## config.mk

```make
export PLATFORM = asap7
export DESIGN_NAME = mem_port_arbiter
export DESIGN_NICKNAME = d
export VERILOG_FILES = /design/src/rtl/mem_port_arbiter.sv
export SDC_FILE = /design/constraint.sdc
export NUM_CORES = 1
export LEC_CHECK = 0
export BUFFER_PORTS_ARGS = -buffer_cell BUFx2_ASAP7_75t_R
export CORE_AREA = 1 1 12.4 14.9
export CORNER = BC
export DETAILED_ROUTE_END_ITERATION = 8
export DIE_AREA = 0 0 13.4 15.9
export PLACE_DENSITY_LB_ADDON = 0.08
export SYNTH_ARGS = -nofsm -noshare
export SYNTH_HDL_FRONTEND = slang
export SYNTH_SLANG_ARGS = --single-unit
```

## constraint.sdc

```tcl
# times in ps, capacitances in fF
create_clock -name aclk -period 200 [get_ports aclk]
set_input_delay 30 -clock aclk [delete_from_list [all_inputs] [get_ports aclk]]
set_output_delay 30 -clock aclk [all_outputs]
set_load 10 [all_outputs]
```

## src/rtl/mem_port_arbiter.sv

```systemverilog
// Two-port to one-port memory arbiter with bounded-hold fairness.
// Each port keeps its last read word stable until that port's next read returns.

module mem_port_arbiter_rdret (
    input  logic        aclk,
    input  logic        aresetn,
    input  logic        rd_acc,
    input  logic [31:0] m_do,
    output logic [31:0] s_do
);
    logic        rd_ret;
    logic [31:0] do_latch;

    always_ff @(posedge aclk or negedge aresetn) begin
        if (!aresetn) begin
            rd_ret   <= 1'b0;
            do_latch <= '0;
        end else begin
            rd_ret <= rd_acc;
            if (rd_ret)
                do_latch <= m_do;
        end
    end

    // Forward the returning word in its own cycle, then hold it from the latch.
    assign s_do = rd_ret ? m_do : do_latch;
endmodule

module mem_port_arbiter #(
    parameter int HOLD_MAX = 4
) (
    input  logic        aclk,
    input  logic        aresetn,
    input  logic        s0_cs,
    input  logic        s0_we,
    input  logic [31:0] s0_addr,
    input  logic [3:0]  s0_byte,
    input  logic [31:0] s0_di,
    output logic [31:0] s0_do,
    output logic        s0_busy,
    input  logic        s1_cs,
    input  logic        s1_we,
    input  logic [31:0] s1_addr,
    input  logic [3:0]  s1_byte,
    input  logic [31:0] s1_di,
    output logic [31:0] s1_do,
    output logic        s1_busy,
    output logic        m_cs,
    output logic        m_we,
    output logic [31:0] m_addr,
    output logic [3:0]  m_byte,
    output logic [31:0] m_di,
    input  logic [31:0] m_do,
    input  logic        m_busy
);
    localparam logic [3:0] HOLD_LIM = 4'(HOLD_MAX);

    logic [1:0]       cs, we, gnt, acc, rd_acc;
    logic [1:0][31:0] addr, di, s_do;
    logic [1:0][3:0]  byte_en;
    logic             owner;
    logic [3:0]       hold_cnt;
    logic             keep_owner;
    logic             sel;

    assign cs      = {s1_cs, s0_cs};
    assign we      = {s1_we, s0_we};
    assign addr    = {s1_addr, s0_addr};
    assign byte_en = {s1_byte, s0_byte};
    assign di      = {s1_di, s0_di};

    // hold_cnt==0 only before the first acceptance: the reset owner (port 1)
    // then yields the first tie so port 0 wins it.
    assign keep_owner = (hold_cnt != 4'd0) && (hold_cnt < HOLD_LIM);

    always_comb begin
        gnt = 2'b00;
        case (cs)
            2'b01:   gnt = 2'b01;
            2'b10:   gnt = 2'b10;
            2'b11: begin
                if (keep_owner) gnt = owner ? 2'b10 : 2'b01;
                else            gnt = owner ? 2'b01 : 2'b10;
            end
            default: gnt = 2'b00;
        endcase
    end

    assign sel    = gnt[1];
    assign acc    = gnt & {2{~m_busy}};
    assign rd_acc = acc & ~we;

    assign m_cs   = |cs;
    assign m_we   = we[sel];
    assign m_addr = addr[sel];
    assign m_byte = byte_en[sel];
    assign m_di   = di[sel];

    assign s0_busy = cs[0] & (m_busy | ~gnt[0]);
    assign s1_busy = cs[1] & (m_busy | ~gnt[1]);

    always_ff @(posedge aclk or negedge aresetn) begin
        if (!aresetn) begin
            owner    <= 1'b1;
            hold_cnt <= 4'd0;
        end else if (|acc) begin
            if (acc[owner]) begin
                if (hold_cnt != 4'hF)
                    hold_cnt <= hold_cnt + 4'd1;
            end else begin
                owner    <= acc[1];
                hold_cnt <= 4'd1;
            end
        end
    end

    for (genvar n = 0; n < 2; n++) begin : g_port
        mem_port_arbiter_rdret u_rdret (
            .aclk    (aclk),
            .aresetn (aresetn),
            .rd_acc  (rd_acc[n]),
            .m_do    (m_do),
            .s_do    (s_do[n])
        );
    end

    assign s0_do = s_do[0];
    assign s1_do = s_do[1];
endmodule

```

; ---- After elaboration in Yosys (flattened, before gate mapping)
; Index checks and enable logic that the tools add are counted.
; Widths: inputs -> output; s select.
[word_totals]
reg_bits = 71
out_inout_bits = 136
in_bits = 175
[classes]
bitwise = 11
magnitude_cmp = 3
mux = 18
n_addsub = 1
n_reduce_logical = 6
n_eq_ne = 5
[op_table]
columns = op, count
row1 = $mux 32, 6
row2 = $mux 4, 4
row3 = $mux 2, 3
row4 = $pmux 2 s3, 1
row5 = $add 4x1->4 const B, 1
row6 = $and 2x2->2, 2
row7 = $eq 2x2->1 const B, 2
row8 = $lt 1x2->1 const B, 2
row9 = $lt 4x3->1 const B, 1
row10 = $mux 1, 4
row11 = $ne 4x4->1 const B, 1
row12 = $not 1->1, 4
row13 = $reduce_and 2->1, 2
row14 = $reduce_bool 4->1, 1
row15 = $reduce_or 2->1, 2
row16 = $and 1x1->1, 2
row17 = $eq 2x1->1 const B, 1
row18 = $ne 2x1->1 const B, 1
row19 = $not 2->2, 1
row20 = $or 1x1->1, 2
row21 = $logic_and 1x1->1, 1

; ---- Longest topological paths before layout
; Gate-level depths: netlist of run 1.
[logic_depth]
ltp_word = 9
ltp_mapped = 8
mapped_depth_nobuf = 5

; ---- By module
; From an unflattened synthesis of run 1, not the netlist that was laid out.
[hier_totals]
cells_unflattened = 423
hier_area_um2 = 60.726
[modules_own_cells]
columns = mod, area_each_um2, instances, cells_each, seq_area_each_um2
row1 = mem_port_arbiter_rdret, 19.873, 2, 106, 12.510
row2 = mem_port_arbiter, 20.981, 1, 211, 1.895

; ---- Least setup slack after synthesis of run 1
; OpenSTA, ideal clock, no wires.
[synth_path]
path_kind = register -> output
from = register hold_cnt[2]
to = output port m_di[31]
required_ps = 170.0
setup_slack_ps = -26.0
t_arrival_ps = 196.0
path_stages_with_launch = 8
cell_sequence = DFFASRHQNx1 AND2x2 AND3x1 NOR2x1 AO21x1 BUFx3 BUFx3 AO21x1
[synth_via]
elab_chain_len = 6
word_cells_on_any_way = 7
classes_between = 1 x order compare / 4 x mux / 2 x reduce/logical
[synth_rtl]
columns = element, line_no
row1 = from (decl), 62  ; logic [3:0] hold_cnt;
row2 = from (signal assigned), 109  ; hold_cnt <= hold_cnt + 4'd1;
row3 = $lt 4x3->1 or $reduce_bool 4->1 (tied branches), 74  ; assign keep_owner = (hold_cnt != 4'd0) && (hold_cnt < HOLD_LIM);
row4 = $logic_and 1x1->1 (*), 74
row5 = $mux 2 (*), 82  ; if (keep_owner) gnt = owner ? 2'b10 : 2'b01;
row6 = $pmux 2 s3 (*), 78  ; case (cs)
row7 = $mux 32 (implied by the code) (*) (2 in a row), 97  ; assign m_di = di[sel];
row8 = to (decl), 52  ; output logic [31:0] m_di,
; Every way passes the cells marked *; elsewhere a longest branch is shown, timed or not. The select of a mux whose other input is x is not followed.

; ---- Worst setup path after layout of run 1
[layout_path]
from = register hold_cnt[0]
to = output port m_addr[22]
[layout_via]
elab_chain_len = 6
word_cells_on_any_way = 7
classes_between = 1 x order compare / 4 x mux / 2 x reduce/logical
[layout_rtl]
columns = element, line_no
row1 = $lt 4x3->1 or $reduce_bool 4->1 (tied branches), 74
row2 = $logic_and 1x1->1 (*), 74
row3 = $mux 2 (*), 82
row4 = $pmux 2 s3 (*), 78
row5 = $mux 32 (implied by the code) (*) (2 in a row), 95  ; assign m_addr = addr[sel];
row6 = to (decl), 50  ; output logic [31:0] m_addr,
; Marked as above.

==> metrics list, run 1 <==
* Status: finished with violations
- Violations in the final reports: setup timing
- The congestion estimate from routability-driven global placement came to 0.6150.
- Residual DRC count: 0
- Count of H-tree levels built during CTS: 3
* Via/cell ratio: around 6.0
- Number of routed nets with antenna violations: 0
- Leading cell types in the layout, fill and taps excluded: 203 x BUFx2_ASAP7_75t_R, 149 x BUFx6f_ASAP7_75t_R, 71 x DFFASRHQNx1_ASAP7_75t_R, 71 x TIEHIx1_ASAP7_75t_R, 70 x AO21x2_ASAP7_75t_R
* Critical path origin: hold_cnt[0]
- The filler cells instantiated in the layout total between 600 and 700.
- The count of buffers added on input and output ports is between 300 and 400.
- The average instance in the mapped netlist occupies ~0.14 sq um.
* # rows: 51
- Peak supply drop: just under 9000 uV
* CTS Root Buffer Type: BUFx4_ASAP7_75t_R
- The min-delay analysis places its worst path in the category primary input to asynchronous set/reset pin.
- Top achievable clock speed: roughly 3.5 GHz
- For this design the static power due to leakage is 86.68 nW.
- The routed layout has between 6000 and 7000 vias.
- Total Routed Length: roughly 2200 um
- Ratio of cells with drive above 1 in the final layout: around four fifths
- The total count of max-transition violations in the final report is 0.
- Final period util: 143.2%
- Summing all flip-flop and latch instances after layout gives ~27 sq um.
* Beginning of the worst register-to-register path: hold_cnt[1]
- Data arrival time of the critical path: ~260 ps
- Post-synthesis register bit count: between 70 and 80
- Max-cap violations in this run came to 0.
* RSZ-0062 raised after global routing: true
* Sequential-to-total area share from yosys stat: approximately 44%
- Setup violations remaining at the end of the flow were counted as 135.
- Floorplan Core Area: between 150 and 200 sq um
* Sort of element at the start of the critical path: register
- Combinational logic is responsible for around 73% of the overall power.
- The floorplan step set the die height to ~16 um.
- Across all register-to-register paths, the minimum setup slack is -1 ps.
* Portion of total power attributed to the clock network: 7.1%
- Proportion of total power due to net switching: 45.67%
- The first routing iteration left between 70 and 80 violations.
* Maximum number of pins on one net before global-route repair: 27
- On the final layout, the worst clock skew is roughly 3.5 ps.
- The most numerous cell type found on the critical path is BUFx6f_ASAP7_75t_R.
- Area occupied by multi-input gates: 36.09 sq um
* Floorplan die width: between 10 and 15 um
- Type of the worst setup path: register to output port
- The via count of the first global-routing pass is between 6000 and 7000.
* Routed length per instance: around 2.2 um
- Global routing finished with a remaining overflow of 0.
* DP Wirelength: roughly 1500 um
* Internal power summed over all cells: around 0.0027 W
* Initial Utilization: between 30% and 40%
- Hold_ws: about 5.5 ps
- Total clock sinks: 71
* Num CTS Buffers: 9
- For this run, the share of the core covered by cells in the final layout is 76.36%.
* Chain of cells forming the critical path: AND2x4 -> OA21x2 -> OA31x2 -> BUFx6f -> BUFx16f -> AND2x2 -> AO21x2 -> BUFx6f
- Total number of nets in the final design: about 1100
- Leaving out fill and tap cells, the most frequent cell in the layout is BUFx2_ASAP7_75t_R.
- Endpoint of the most critical register-to-register path: g_port[1].u_rdret.rd_ret
* Proportion of power drawn by flip-flops and latches: between 10% and 20%
- In this run the tightest slew margin relative to its limit is 69.93%.
- Total routing resource utilization after global routing: 12.64%
- After clock tree synthesis, the clock-pin slew on the worst setup and hold paths is 19 ps.
* Clock insertion delay at the later pin of the skew report: approximately 47 ps
* Pwr/cell area: 42450 nW/um^2
* Number of inserted diodes: 0
* Final Instance Area: between 100 and 150 sq um
* Number of placed cells counting well taps: about 910
- The final-report hold violation count is 0.
- On the worst path, the slowest cell contributes a delay of around 55 ps.
- Setup slack after layout: -86.35 ps
- Required time of the critical path: roughly 170 ps
- In this run the count of I/O pins placed on the die edge is between 300 and 400.
- Maximum clock path buffer count: 2
- Die area: approximately 210 sq um
- First-pass GRT wire length: 3337 um
* Signed area change from the synthesized netlist to the final layout: 96.11%
* Fin crit period: around 290 ps
- The worst register-to-register path has a depth of 8.
* Critical Path Fanout Max: 9
- Before CTS, the worst setup slack after placement is -39.06 ps.
- Switching power total: around 0.0023 W
- Post-synthesis cell count: ~420
- Cell with the largest stage delay on the worst path: DFFASRHQNx1_ASAP7_75t_R
- Distinct cells, synth: 24
* CP Capture Point: m_addr[22]
- STA classifies the critical path endpoint as an output port.
- First-pass iteration count of the detailed router: 2
- The mapped netlist covers approximately 61 sq um.
- TritonCTS built the clock tree.
* Number of standard cells in the final layout excluding fillers: between 1000 and 1500
- Transition time at the pin with the least slew margin: between 90 and 100 ps
- Synthesis Warnings: 1
* Cell area reported after detailed placement: 90.75 sq um
[sequential cells by signal, summed over array words and instances (netlist names)]
signal / cells
g_port.u_rdret.do_latch: 64
hold_cnt: 4
g_port.u_rdret.rd_ret: 2
owner: 1
[Yosys cell counts]
library cell | count | share of area, %
AND3x1_ASAP7_75t_R | 4 | 0.58
OA31x2_ASAP7_75t_R | 1 | 0.36
OA211x2_ASAP7_75t_R | 3 | 0.58
AOI21x1_ASAP7_75t_R | 3 | 0.58
BUFx6f_ASAP7_75t_R | 9 | 2.2
OAI21x1_ASAP7_75t_R | 2 | 0.38
OR2x2_ASAP7_75t_R | 1 | 0.14
BUFx3_ASAP7_75t_R | 8 | 1.2
INVx1_ASAP7_75t_R | 11 | 0.79
TIEHIx1_ASAP7_75t_R | 1 | 0.072
AO21x1_ASAP7_75t_R | 8 | 1.2
NOR2x1_ASAP7_75t_R | 5 | 0.72
OR4x1_ASAP7_75t_R | 1 | 0.17
AND2x4_ASAP7_75t_R | 14 | 3.4
OR4x2_ASAP7_75t_R | 2 | 0.38
AND4x1_ASAP7_75t_R | 1 | 0.17
NAND2x2_ASAP7_75t_R | 1 | 0.24
OA21x2_ASAP7_75t_R | 66 | 11
NAND2x1_ASAP7_75t_R | 66 | 9.5
BUFx2_ASAP7_75t_R | 14 | 1.7
AND2x2_ASAP7_75t_R | 63 | 9.1
DFFASRHQNx1_ASAP7_75t_R | 71 | 44
AO21x2_ASAP7_75t_R | 67 | 11
AO32x1_ASAP7_75t_R | 1 | 0.19
[cell type report]
| type | count | area share, % |
|---|---|---|
| Sequential cell | 71 | 22.57 |
| Inverter | 11 | 0.4891 |
| Timing Repair Buffer | 433 | 40.22 |
| Tie cell | 71 | 2.605 |
| Tap cell | 102 | 2.495 |
| Clock inverter | 6 | 0.4402 |
| Multi-Input combinational cell | 309 | 30.26 |
| Clock buffer | 10 | 0.9171 |
[kinds of logic (layout without fill, tap and decap cells)]
logic type	Yosys count	after routing	share of synthesized area [%]
DFF	71	71	44.27
AOI/OAI and AO/OA	151	151	25.56
buffers and inverters	42	460	5.779
and+or+nand+nor	158	158	24.32
other	1	71	0.07194
[worst min-delay path by stage]
| stage | to | slack (ps) |
|---|---|---|
| 3_3_place_gp | g_port[1].u_rdret.do_latch[13] | 36 |
| 4_1_cts | g_port[1].u_rdret.do_latch[30] | 0.3 |
| 6_report | g_port[0].u_rdret.do_latch[9] | 5 |
| 3_5_place_dp | g_port[1].u_rdret.do_latch[0] | 37 |
| 5_1_grt | g_port[0].u_rdret.rd_ret | 5 |
| 2_1_floorplan | owner | 4 |
[power groups by stage]
stage                     combinational (W)  clock [W]  sequential (W)
after floorplan                     0.00211          0        0.000932
after global placement              0.00264          0        0.000942
after detailed placement            0.00265          0        0.000947
after CTS                           0.00363   0.000359        0.000996
after global routing                0.00379   0.000377         0.00100
final                               0.00371   0.000357        0.000996
[per-layer routing]
metal,track usage (%),routed length (um),part of all wire [%],vias to the layer above
M1,-,-,-,2293
M2,21.77,624,29,3151
M3,26.30,1053,48,520
M4,8.828,334,15,163
M5,5.194,169,7.7,0
M6,0,0,0,0
M7,0,0,0,-
[timing repair]
item,CTS,global route
hold buffers,27,1
pin swaps,67,15
endpoints found under the setup margin,134,135
setup buffers,36,13
gates cloned,20,0
gates resized for setup,532,27
hold endpoints to repair,62,1
[critical path, delay by kind of cell (launching register included)]
| kind | cells | cell delay, ps |
|---|---|---|
| AO/OA/AOI/OAI | 3 | 60 |
| buffers and inverters | 3 | 53 |
| flip-flops | 1 | 55 |
| AND/OR/NAND/NOR | 2 | 35 |
[per-stage QoR]
stage                     total power, W  TNS (ps)
after floorplan                 0.003045     -1484
after global placement          0.003584     -2413
after detailed placement        0.003601     -2561
after CTS                       0.004987     -7005
after global routing            0.005176     -7839
final                           0.005061     -6801
No activity file was read; power rests on OpenSTA's default activity.
==> run 2: changes to the inputs <==
Clock period 200 ps to 230 ps, I/O delays scaled along.
==> run 2 against run 1 <==
The run still ends with setup timing unresolved; flip-flop and latch count is the same; first-iteration DRC count shrank 2.8%; largest cell class unchanged; power fell by 24%; critical endpoint is now m_di[1].
==> metrics list, run 2 (synthesis gave the netlist of run 1 again) <==
- For the worst setup path, the data arrival time is approximately 250 ps.
- Relative to the synthesized area, the layout overhead comes to 71.46%.
- Hold_ws: approximately 2.4 ps
- Of the total power, the share spent switching nets is approximately half.
- Number of inserted diodes: 0
- Proportion of power drawn by flip-flops and latches: between 20% and 30%
- Number of routed nets with antenna violations: 0
* DP Wirelength: between 1000 and 1500 um
* Residual DRC count: 0
- The core region is between 150 and 200 sq um.
* Largest registers: g_port.u_rdret.do_latch: 64 flops, hold_cnt: 4 flops, g_port.u_rdret.rd_ret: 2 flops
- The design draws between 0.003 and 0.004 W.
- For the pin with the worst max-slew slack, the measured transition is slightly above 90 ps.
- Clock-pin slew reported for the worst setup and hold paths after clock tree synthesis: ~18 ps
- Cell family contributing the most delay on the critical path: compound AO/OA/AOI/OAI gates
* Type of the worst setup path: register to output port
- Class of the worst hold path: primary input to register
- Post-Place Setup Slack: -15.14 ps
* Relative slew slack: a little under three quarters
- Total via count after detailed routing: 5831
- Part of the power in combinational logic: slightly above 70%
* Fin crit period: between 200 and 300 ps
* Status: finished with violations
- Clock tree synthesis selected as its root buffer the cell BUFx4_ASAP7_75t_R.
- After detailed routing, the total wire length is approximately 2000 um.
- Critical Path Fanout Max: 14
- CTS tree: built
* RSZ-0062 raised after global routing: true
* Internal power summed over all cells: roughly 0.002 W
- Total global routing overflow: 0
- Entering global routing, the biggest net connects 35 pins.
- During placement, the flow inserted port buffers numbering between 300 and 400.
* Clock insertion delay at the later pin of the skew report: ~47 ps
- The worst setup path is launched from a register.
- Count of H-tree levels built during CTS: 3
* Count of pins over their slew limit: 0
- Ratio of cells with drive above 1 in the final layout: around three quarters
- Worst-case clock skew: 2.882 ps
- Final Instance Area: 104.2 sq um
- Starting DRT DRC Count: 70
- Leading cell types in the layout, fill and taps excluded: 214 x BUFx2_ASAP7_75t_R, 97 x BUFx6f_ASAP7_75t_R, 71 x DFFASRHQNx1_ASAP7_75t_R, 71 x TIEHIx1_ASAP7_75t_R
- Final period util: 124.8%
- Violations in the final reports: setup timing
* Commonest non-fill, non-tap cell in the layout: BUFx2_ASAP7_75t_R
- Total number of nets in the final design: a little over 1000
* Required time of the critical path: slightly below 200 ps
- Of the total power, the clock network draws slightly below 8%.
- Switching power total: 0.001866 W
- Most common cell on crit path: BUFx6f_ASAP7_75t_R
* Vias in the first global route: about 5700
- Kind of end point of the critical path: output port
- Initial Utilization: 38.94%
* Cell area reported after detailed placement: a little under 90 sq um
* Floorplan die width: between 10 and 15 um
- The floorplan has roughly 50 rows.
- I/O Pins: 311
* Via/cell ratio: roughly 6
- For this run, the detailed router's first-pass iteration total came to 3.
- Derived from the worst setup path, the maximum achievable clock frequency is between 3 and 4 GHz.
* Peak supply drop: slightly below 7000 uV
- Area occupied by multi-input gates: 31.89 sq um
- Max-capacitance violation count: 0
- Setup slack after layout: -57.01 ps
- Register with the most flip-flops: g_port.u_rdret.do_latch
- Routed length per instance: 2.090 um
- The congestion estimate from routability-driven global placement came to about 0.6.
* First-pass GRT wire length: 2863 um
- Number of buffer and inverter instances along the worst setup path: 2
- Cell with the largest stage delay on the worst path: DFFASRHQNx1_ASAP7_75t_R
- Maximum clock path buffer count: 2
* Fill cells: 822
- Die area: 213.1 sq um
* Total clock sinks: 71
* Area taken by flip-flops and latches: approximately 27 sq um
- Power spread over the standard cell area amounts to between 30000 and 40000 nW/um^2.
- Across every metal layer, demand over resource in global routing totals 10.65%.
* Count of endpoints failing hold in the final timing report: 0
* Flip-flop count of the largest register, all copies and words added: 64
- Lkg Pwr: 67.12 nW
- Num CTS Buffers: 9
* Final count of negative-setup-slack endpoints: 74
* Critical Path Max Stage Delay: 55 ps
- Chain of cells forming the critical path: AND2x4 -> OA21x2 -> OA31x2 -> BUFx6f -> AND2x2 -> AO21x2 -> BUFx6f
* Die height: 15.90 um
- At the end of the flow the core is filled with cells to around two thirds.
==> run 2: cell count changes in the layout (fill, tap and decap cells not counted), sizes merged <==
cell / previous run / this run
OA31: 1 / 2
AO21: 75 / 76
BUF: 443 / 396
==> run 2: final timing paths <==
kind                                                 from                        endpoint  slack, ps  cells after the start
setup / recovery                              hold_cnt[0]                         m_di[1]        -57                      7
max in group asynchronous                         aresetn  g_port[1].u_rdret.do_latch[17]        152                      3
hold reg to reg            g_port[1].u_rdret.do_latch[13]  g_port[1].u_rdret.do_latch[13]         37                      1
hold / removal                                   m_do[11]  g_port[0].u_rdret.do_latch[11]          2                      2
min in group asynchronous                         aresetn   g_port[1].u_rdret.do_latch[9]          6                      2
setup reg to reg                              hold_cnt[1]                     hold_cnt[2]         40                      7
==> run 2: metal layers <==
metal	global-route usage (%)	routed length, um
M2	18.44	592
M3	20.76	965
M4	8.302	307
M5	5.253	159
M6	0	0
M7	0	0
==> run 2: final cells by class <==
class                   instances  share of cell area [%]
clock inverters                 6                  0.5315
clock buffers                  10                  0.9510
tie cells                      71                   2.979
repair buffers                386                   35.82
inverters                      11                  0.4615
flip-flops and latches         71                   25.82
multi-input cells             311                   30.59
well taps                     102                   2.853
==> run 2: timing repair <==
item	in CTS	in global routing
setup buffers	4	11
pin swaps	2	15
resized for setup	194	160
hold buffers	13	11
cloned	6	13
endpoints found under the setup margin	134	125
hold endpoints to repair	26	17
==> run 2: power by group through the flow <==
| stage | logic [W] | registers, W | clock network (W) |
|---|---|---|---|
| after global placement | 0.00226 | 0.000820 | 0 |
| after CTS | 0.00247 | 0.000809 | 0.000305 |
| after floorplan | 0.00183 | 0.000810 | 0 |
| final | 0.00272 | 0.000815 | 0.000301 |
| after detailed placement | 0.00227 | 0.000825 | 0 |
| after global routing | 0.00278 | 0.000823 | 0.000320 |
==> run 2: stage by stage <==
step / setup TNS, ps / std cells
2_1_floorplan: -1.084 / 493
4_1_cts: -3831 / 936
3_5_place_dp: -726.8 / 897
5_1_grt: -4220 / 968
6_report: -3752 / 968
3_3_place_gp: -541.5 / 897
==> run 3: changes to the inputs <==
Settings changed: CORE_AREA 1 1 12.4 14.9 to 1 1 12.2 15.1, DIE_AREA 0 0 13.4 15.9 to 0 0 13.2 16.1, REMOVE_ABC_BUFFERS set to 1.
==> run 3 against run 2 <==
The flow still finishes with violations (setup timing); worst setup slack worse by 5.0 ps; non-clock buffer count down 27; clock skew grew 0.66 ps; maximum frequency down 1.7%; global-route usage grew 0.44 points; critical path depth up 1; combinational power about the same; clock-buffer cell count up 3; die area fell by 0.25%; design area is 2.1% lower; sequential power hardly changed; sequential share of layout area is 0.55 points higher; largest cell class unchanged; largest power group unchanged; highest routed layer unchanged.
==> metrics list, run 3 (synthesis gave the netlist of run 1 again) <==
* Status: finished with violations
* Violations in the final reports: setup timing
- Leading cell types in the layout, fill and taps excluded: 196 x BUFx2_ASAP7_75t_R, 93 x BUFx6f_ASAP7_75t_R, 71 x DFFASRHQNx1_ASAP7_75t_R, 71 x TIEHIx1_ASAP7_75t_R, 68 x AO21x2_ASAP7_75t_R
- Internal power comes to about 0.0020 W.
- The die is between 15 and 20 um tall.
- Data arrival time of the critical path: 258 ps
- For this configuration, the core starts out at a cell density of about two fifths.
- Setup slack on the critical path of the routed design comes to -62.04 ps.
- Class of the worst hold path: primary input to register
- The via count of the first global-routing pass was between 5000 and 6000.
- Worst-case clock skew: between 3 and 4 ps
* Register with the most flip-flops: g_port.u_rdret.do_latch
- Switching power total: 0.001834 W
* Ratio of cells with drive above 1 in the final layout: a little under three quarters
* Routed length per instance: ~2.2 um
* First-pass iteration count of the detailed router: 3
* Type of the worst setup path: register to output port
- Number of buffers added on ports: just over 300
- Detailed routing inserted a total of just under 6000 vias.
- The worst setup path is captured at an output port.
* Signed area change from the synthesized netlist to the final layout: 67.86%
- Total number of nets in the final design: between 1000 and 1500
* Maximum clock path buffer count: 2
- Total Routed Length: just over 2000 um
- Total routing resource utilization after global routing: between 10 and 15%
- The cell sitting at the root of the clock tree is a BUFx4_ASAP7_75t_R.
- CTS tree: built
- Count of pins over their slew limit: 0
* Max-capacitance violation count: 0
- In this run the horizontal extent of the chip is 13.20 um.
- The clock network is responsible for under 10% of the overall power.
- Final period util: 127.0%
- Fin crit period: just under 300 ps
* Sort of element at the start of the critical path: register
- Summed over all layers, the global routing overflow is 0.
- The region available for standard cell placement spans around 150 sq um.
- Flip-flop count of the largest register, all copies and words added: 64
- Starting DRT DRC Count: 59
* Count of H-tree levels built during CTS: 3
* Cell area reported after detailed placement: 88.68 sq um
- I/O Pins: 311
- Setup violations remaining at the end of the flow were counted as 71.
- Part of the power in combinational logic: around 70%
- Lkg Pwr: approximately 66 nW
* Residual DRC count: 0
* RSZ-0062 raised after global routing: true
* Total clock sinks: 71
* Die area: 212.5 sq um
- DP Wirelength: roughly 1600 um
- Clock-pin slew reported for the worst setup and hold paths after clock tree synthesis: 18 ps
- Row generation in the floorplan step produced 51 rows.
- Proportion of total power due to net switching: a little under half
- The finished cells cover about 100 sq um.
- Entering global routing, the biggest net connects 45 pins.
- The library cell used most frequently in the layout, excluding fill and tap cells, is BUFx2_ASAP7_75t_R.
- Relative slew slack: between 70% and 80%
- The count of nets left with antenna violations once routing finished came out at 0.
- Routability Congestion: slightly above 0.6
- The repair_antennas step left the layout with diodes totalling 0.
- Post-layout util: around 67%
- Timing analysis after detailed placement gives a worst setup slack of -16.87 ps.
* Total Power Consumption: 0.003848 W
* Num CTS Buffers: 9
- The final-report hold violation count came to 0.
- Via/cell ratio: between 6 and 7
- Clock insertion delay at the later pin of the skew report: between 40 and 50 ps
* First-pass GRT wire length: between 2000 and 3000 um
- Largest registers: g_port.u_rdret.do_latch: 64 flops, hold_cnt: 4 flops, g_port.u_rdret.rd_ret: 2 flops
* Required time of the critical path: 196 ps
* Proportion of power drawn by flip-flops and latches: approximately a fifth
- Across the VDD grid, the largest voltage drop is between 15000 and 20000 uV.
- Top achievable clock speed: 3.424 GHz
- Transition time at the pin with the least slew margin: roughly 85 ps
- Dividing total power by cell area gives a power density of ~38000 nW/um^2.
- Along the worst path, the maximum fanout reaches 35.
==> run 3: cell type report <==
| type | count | area, sq um |
|---|---|---|
| sequential | 71 | 26.91 |
| multi-input combinational | 309 | 30.87 |
| tap | 102 | 2.974 |
| clock inverter | 3 | 0.2770 |
| clock buffer | 13 | 1.575 |
| timing repair buffer | 359 | 35.85 |
| tie | 71 | 3.106 |
| fill | 796 | 51.12 |
| inverter | 11 | 0.4957 |
==> run 3: path summary, 6_finish.rpt <==
check	depth (start not counted)	start	slack, ps	to
worst min-delay path	2	m_do[31]	2	g_port[0].u_rdret.do_latch[31]
worst max register to register	8	hold_cnt[2]	34	g_port[0].u_rdret.rd_ret
max in group asynchronous	3	aresetn	160	g_port[0].u_rdret.do_latch[1]
worst max-delay path	8	hold_cnt[2]	-62	m_addr[28]
worst min register to register	1	g_port[1].u_rdret.do_latch[0]	38	g_port[1].u_rdret.do_latch[0]
min in group asynchronous	2	aresetn	4	g_port[1].u_rdret.do_latch[31]
==> run 3: per-stage QoR <==
stage          TNS [ps]  cells  hold slack [ps]
2_1_floorplan    -12030    462            8.708
3_3_place_gp     -928.9    896            37.69
3_5_place_dp      -1047    896            38.28
4_1_cts           -3929    928           0.5017
5_1_grt           -4572    939          0.05179
6_report          -3971    939            2.078
==> run 3: what timing repair did <==
action / 4_1_cts / 5_1_grt
resized for setup: 192 / 169
endpoints found under the setup margin: 109 / 126
setup buffers: 7 / 2
endpoints found under the hold margin: 10 / 9
hold buffers: 2 / 7
pin swaps: 0 / 3
gates cloned: 7 / 3
==> run 3: layer usage <==
metal	share of wire [%]	wire length, um	GRT usage, %
M2	32	647	20.77
M3	45	910	20.61
M4	16	326	8.712
M5	7.0	142	5.064
M6	0	0	0
M7	0	0	0
==> run 3: power groups by stage <==
stage | Sequential (W) | Clock [W] | Combinational (W)
floorplan | 0.000847 | 0 | 0.00173
global placement | 0.000820 | 0 | 0.00226
detailed placement | 0.000825 | 0 | 0.00227
CTS | 0.000809 | 0.000351 | 0.00249
global route | 0.000821 | 0.000364 | 0.00275
finish | 0.000813 | 0.000346 | 0.00269
==> run 3: worst max-delay path, stage by stage, from the launching register on <==
cell and delay [ps]:
DFFASRHQNx1_ASAP7_75t_R 52, BUFx3_ASAP7_75t_R 21, NAND2x2_ASAP7_75t_R 9, OA21x2_ASAP7_75t_R 19
OA31x2_ASAP7_75t_R 30, BUFx12f_ASAP7_75t_R 20, AND2x2_ASAP7_75t_R 19, AO21x2_ASAP7_75t_R 12
BUFx4f_ASAP7_75t_R 18
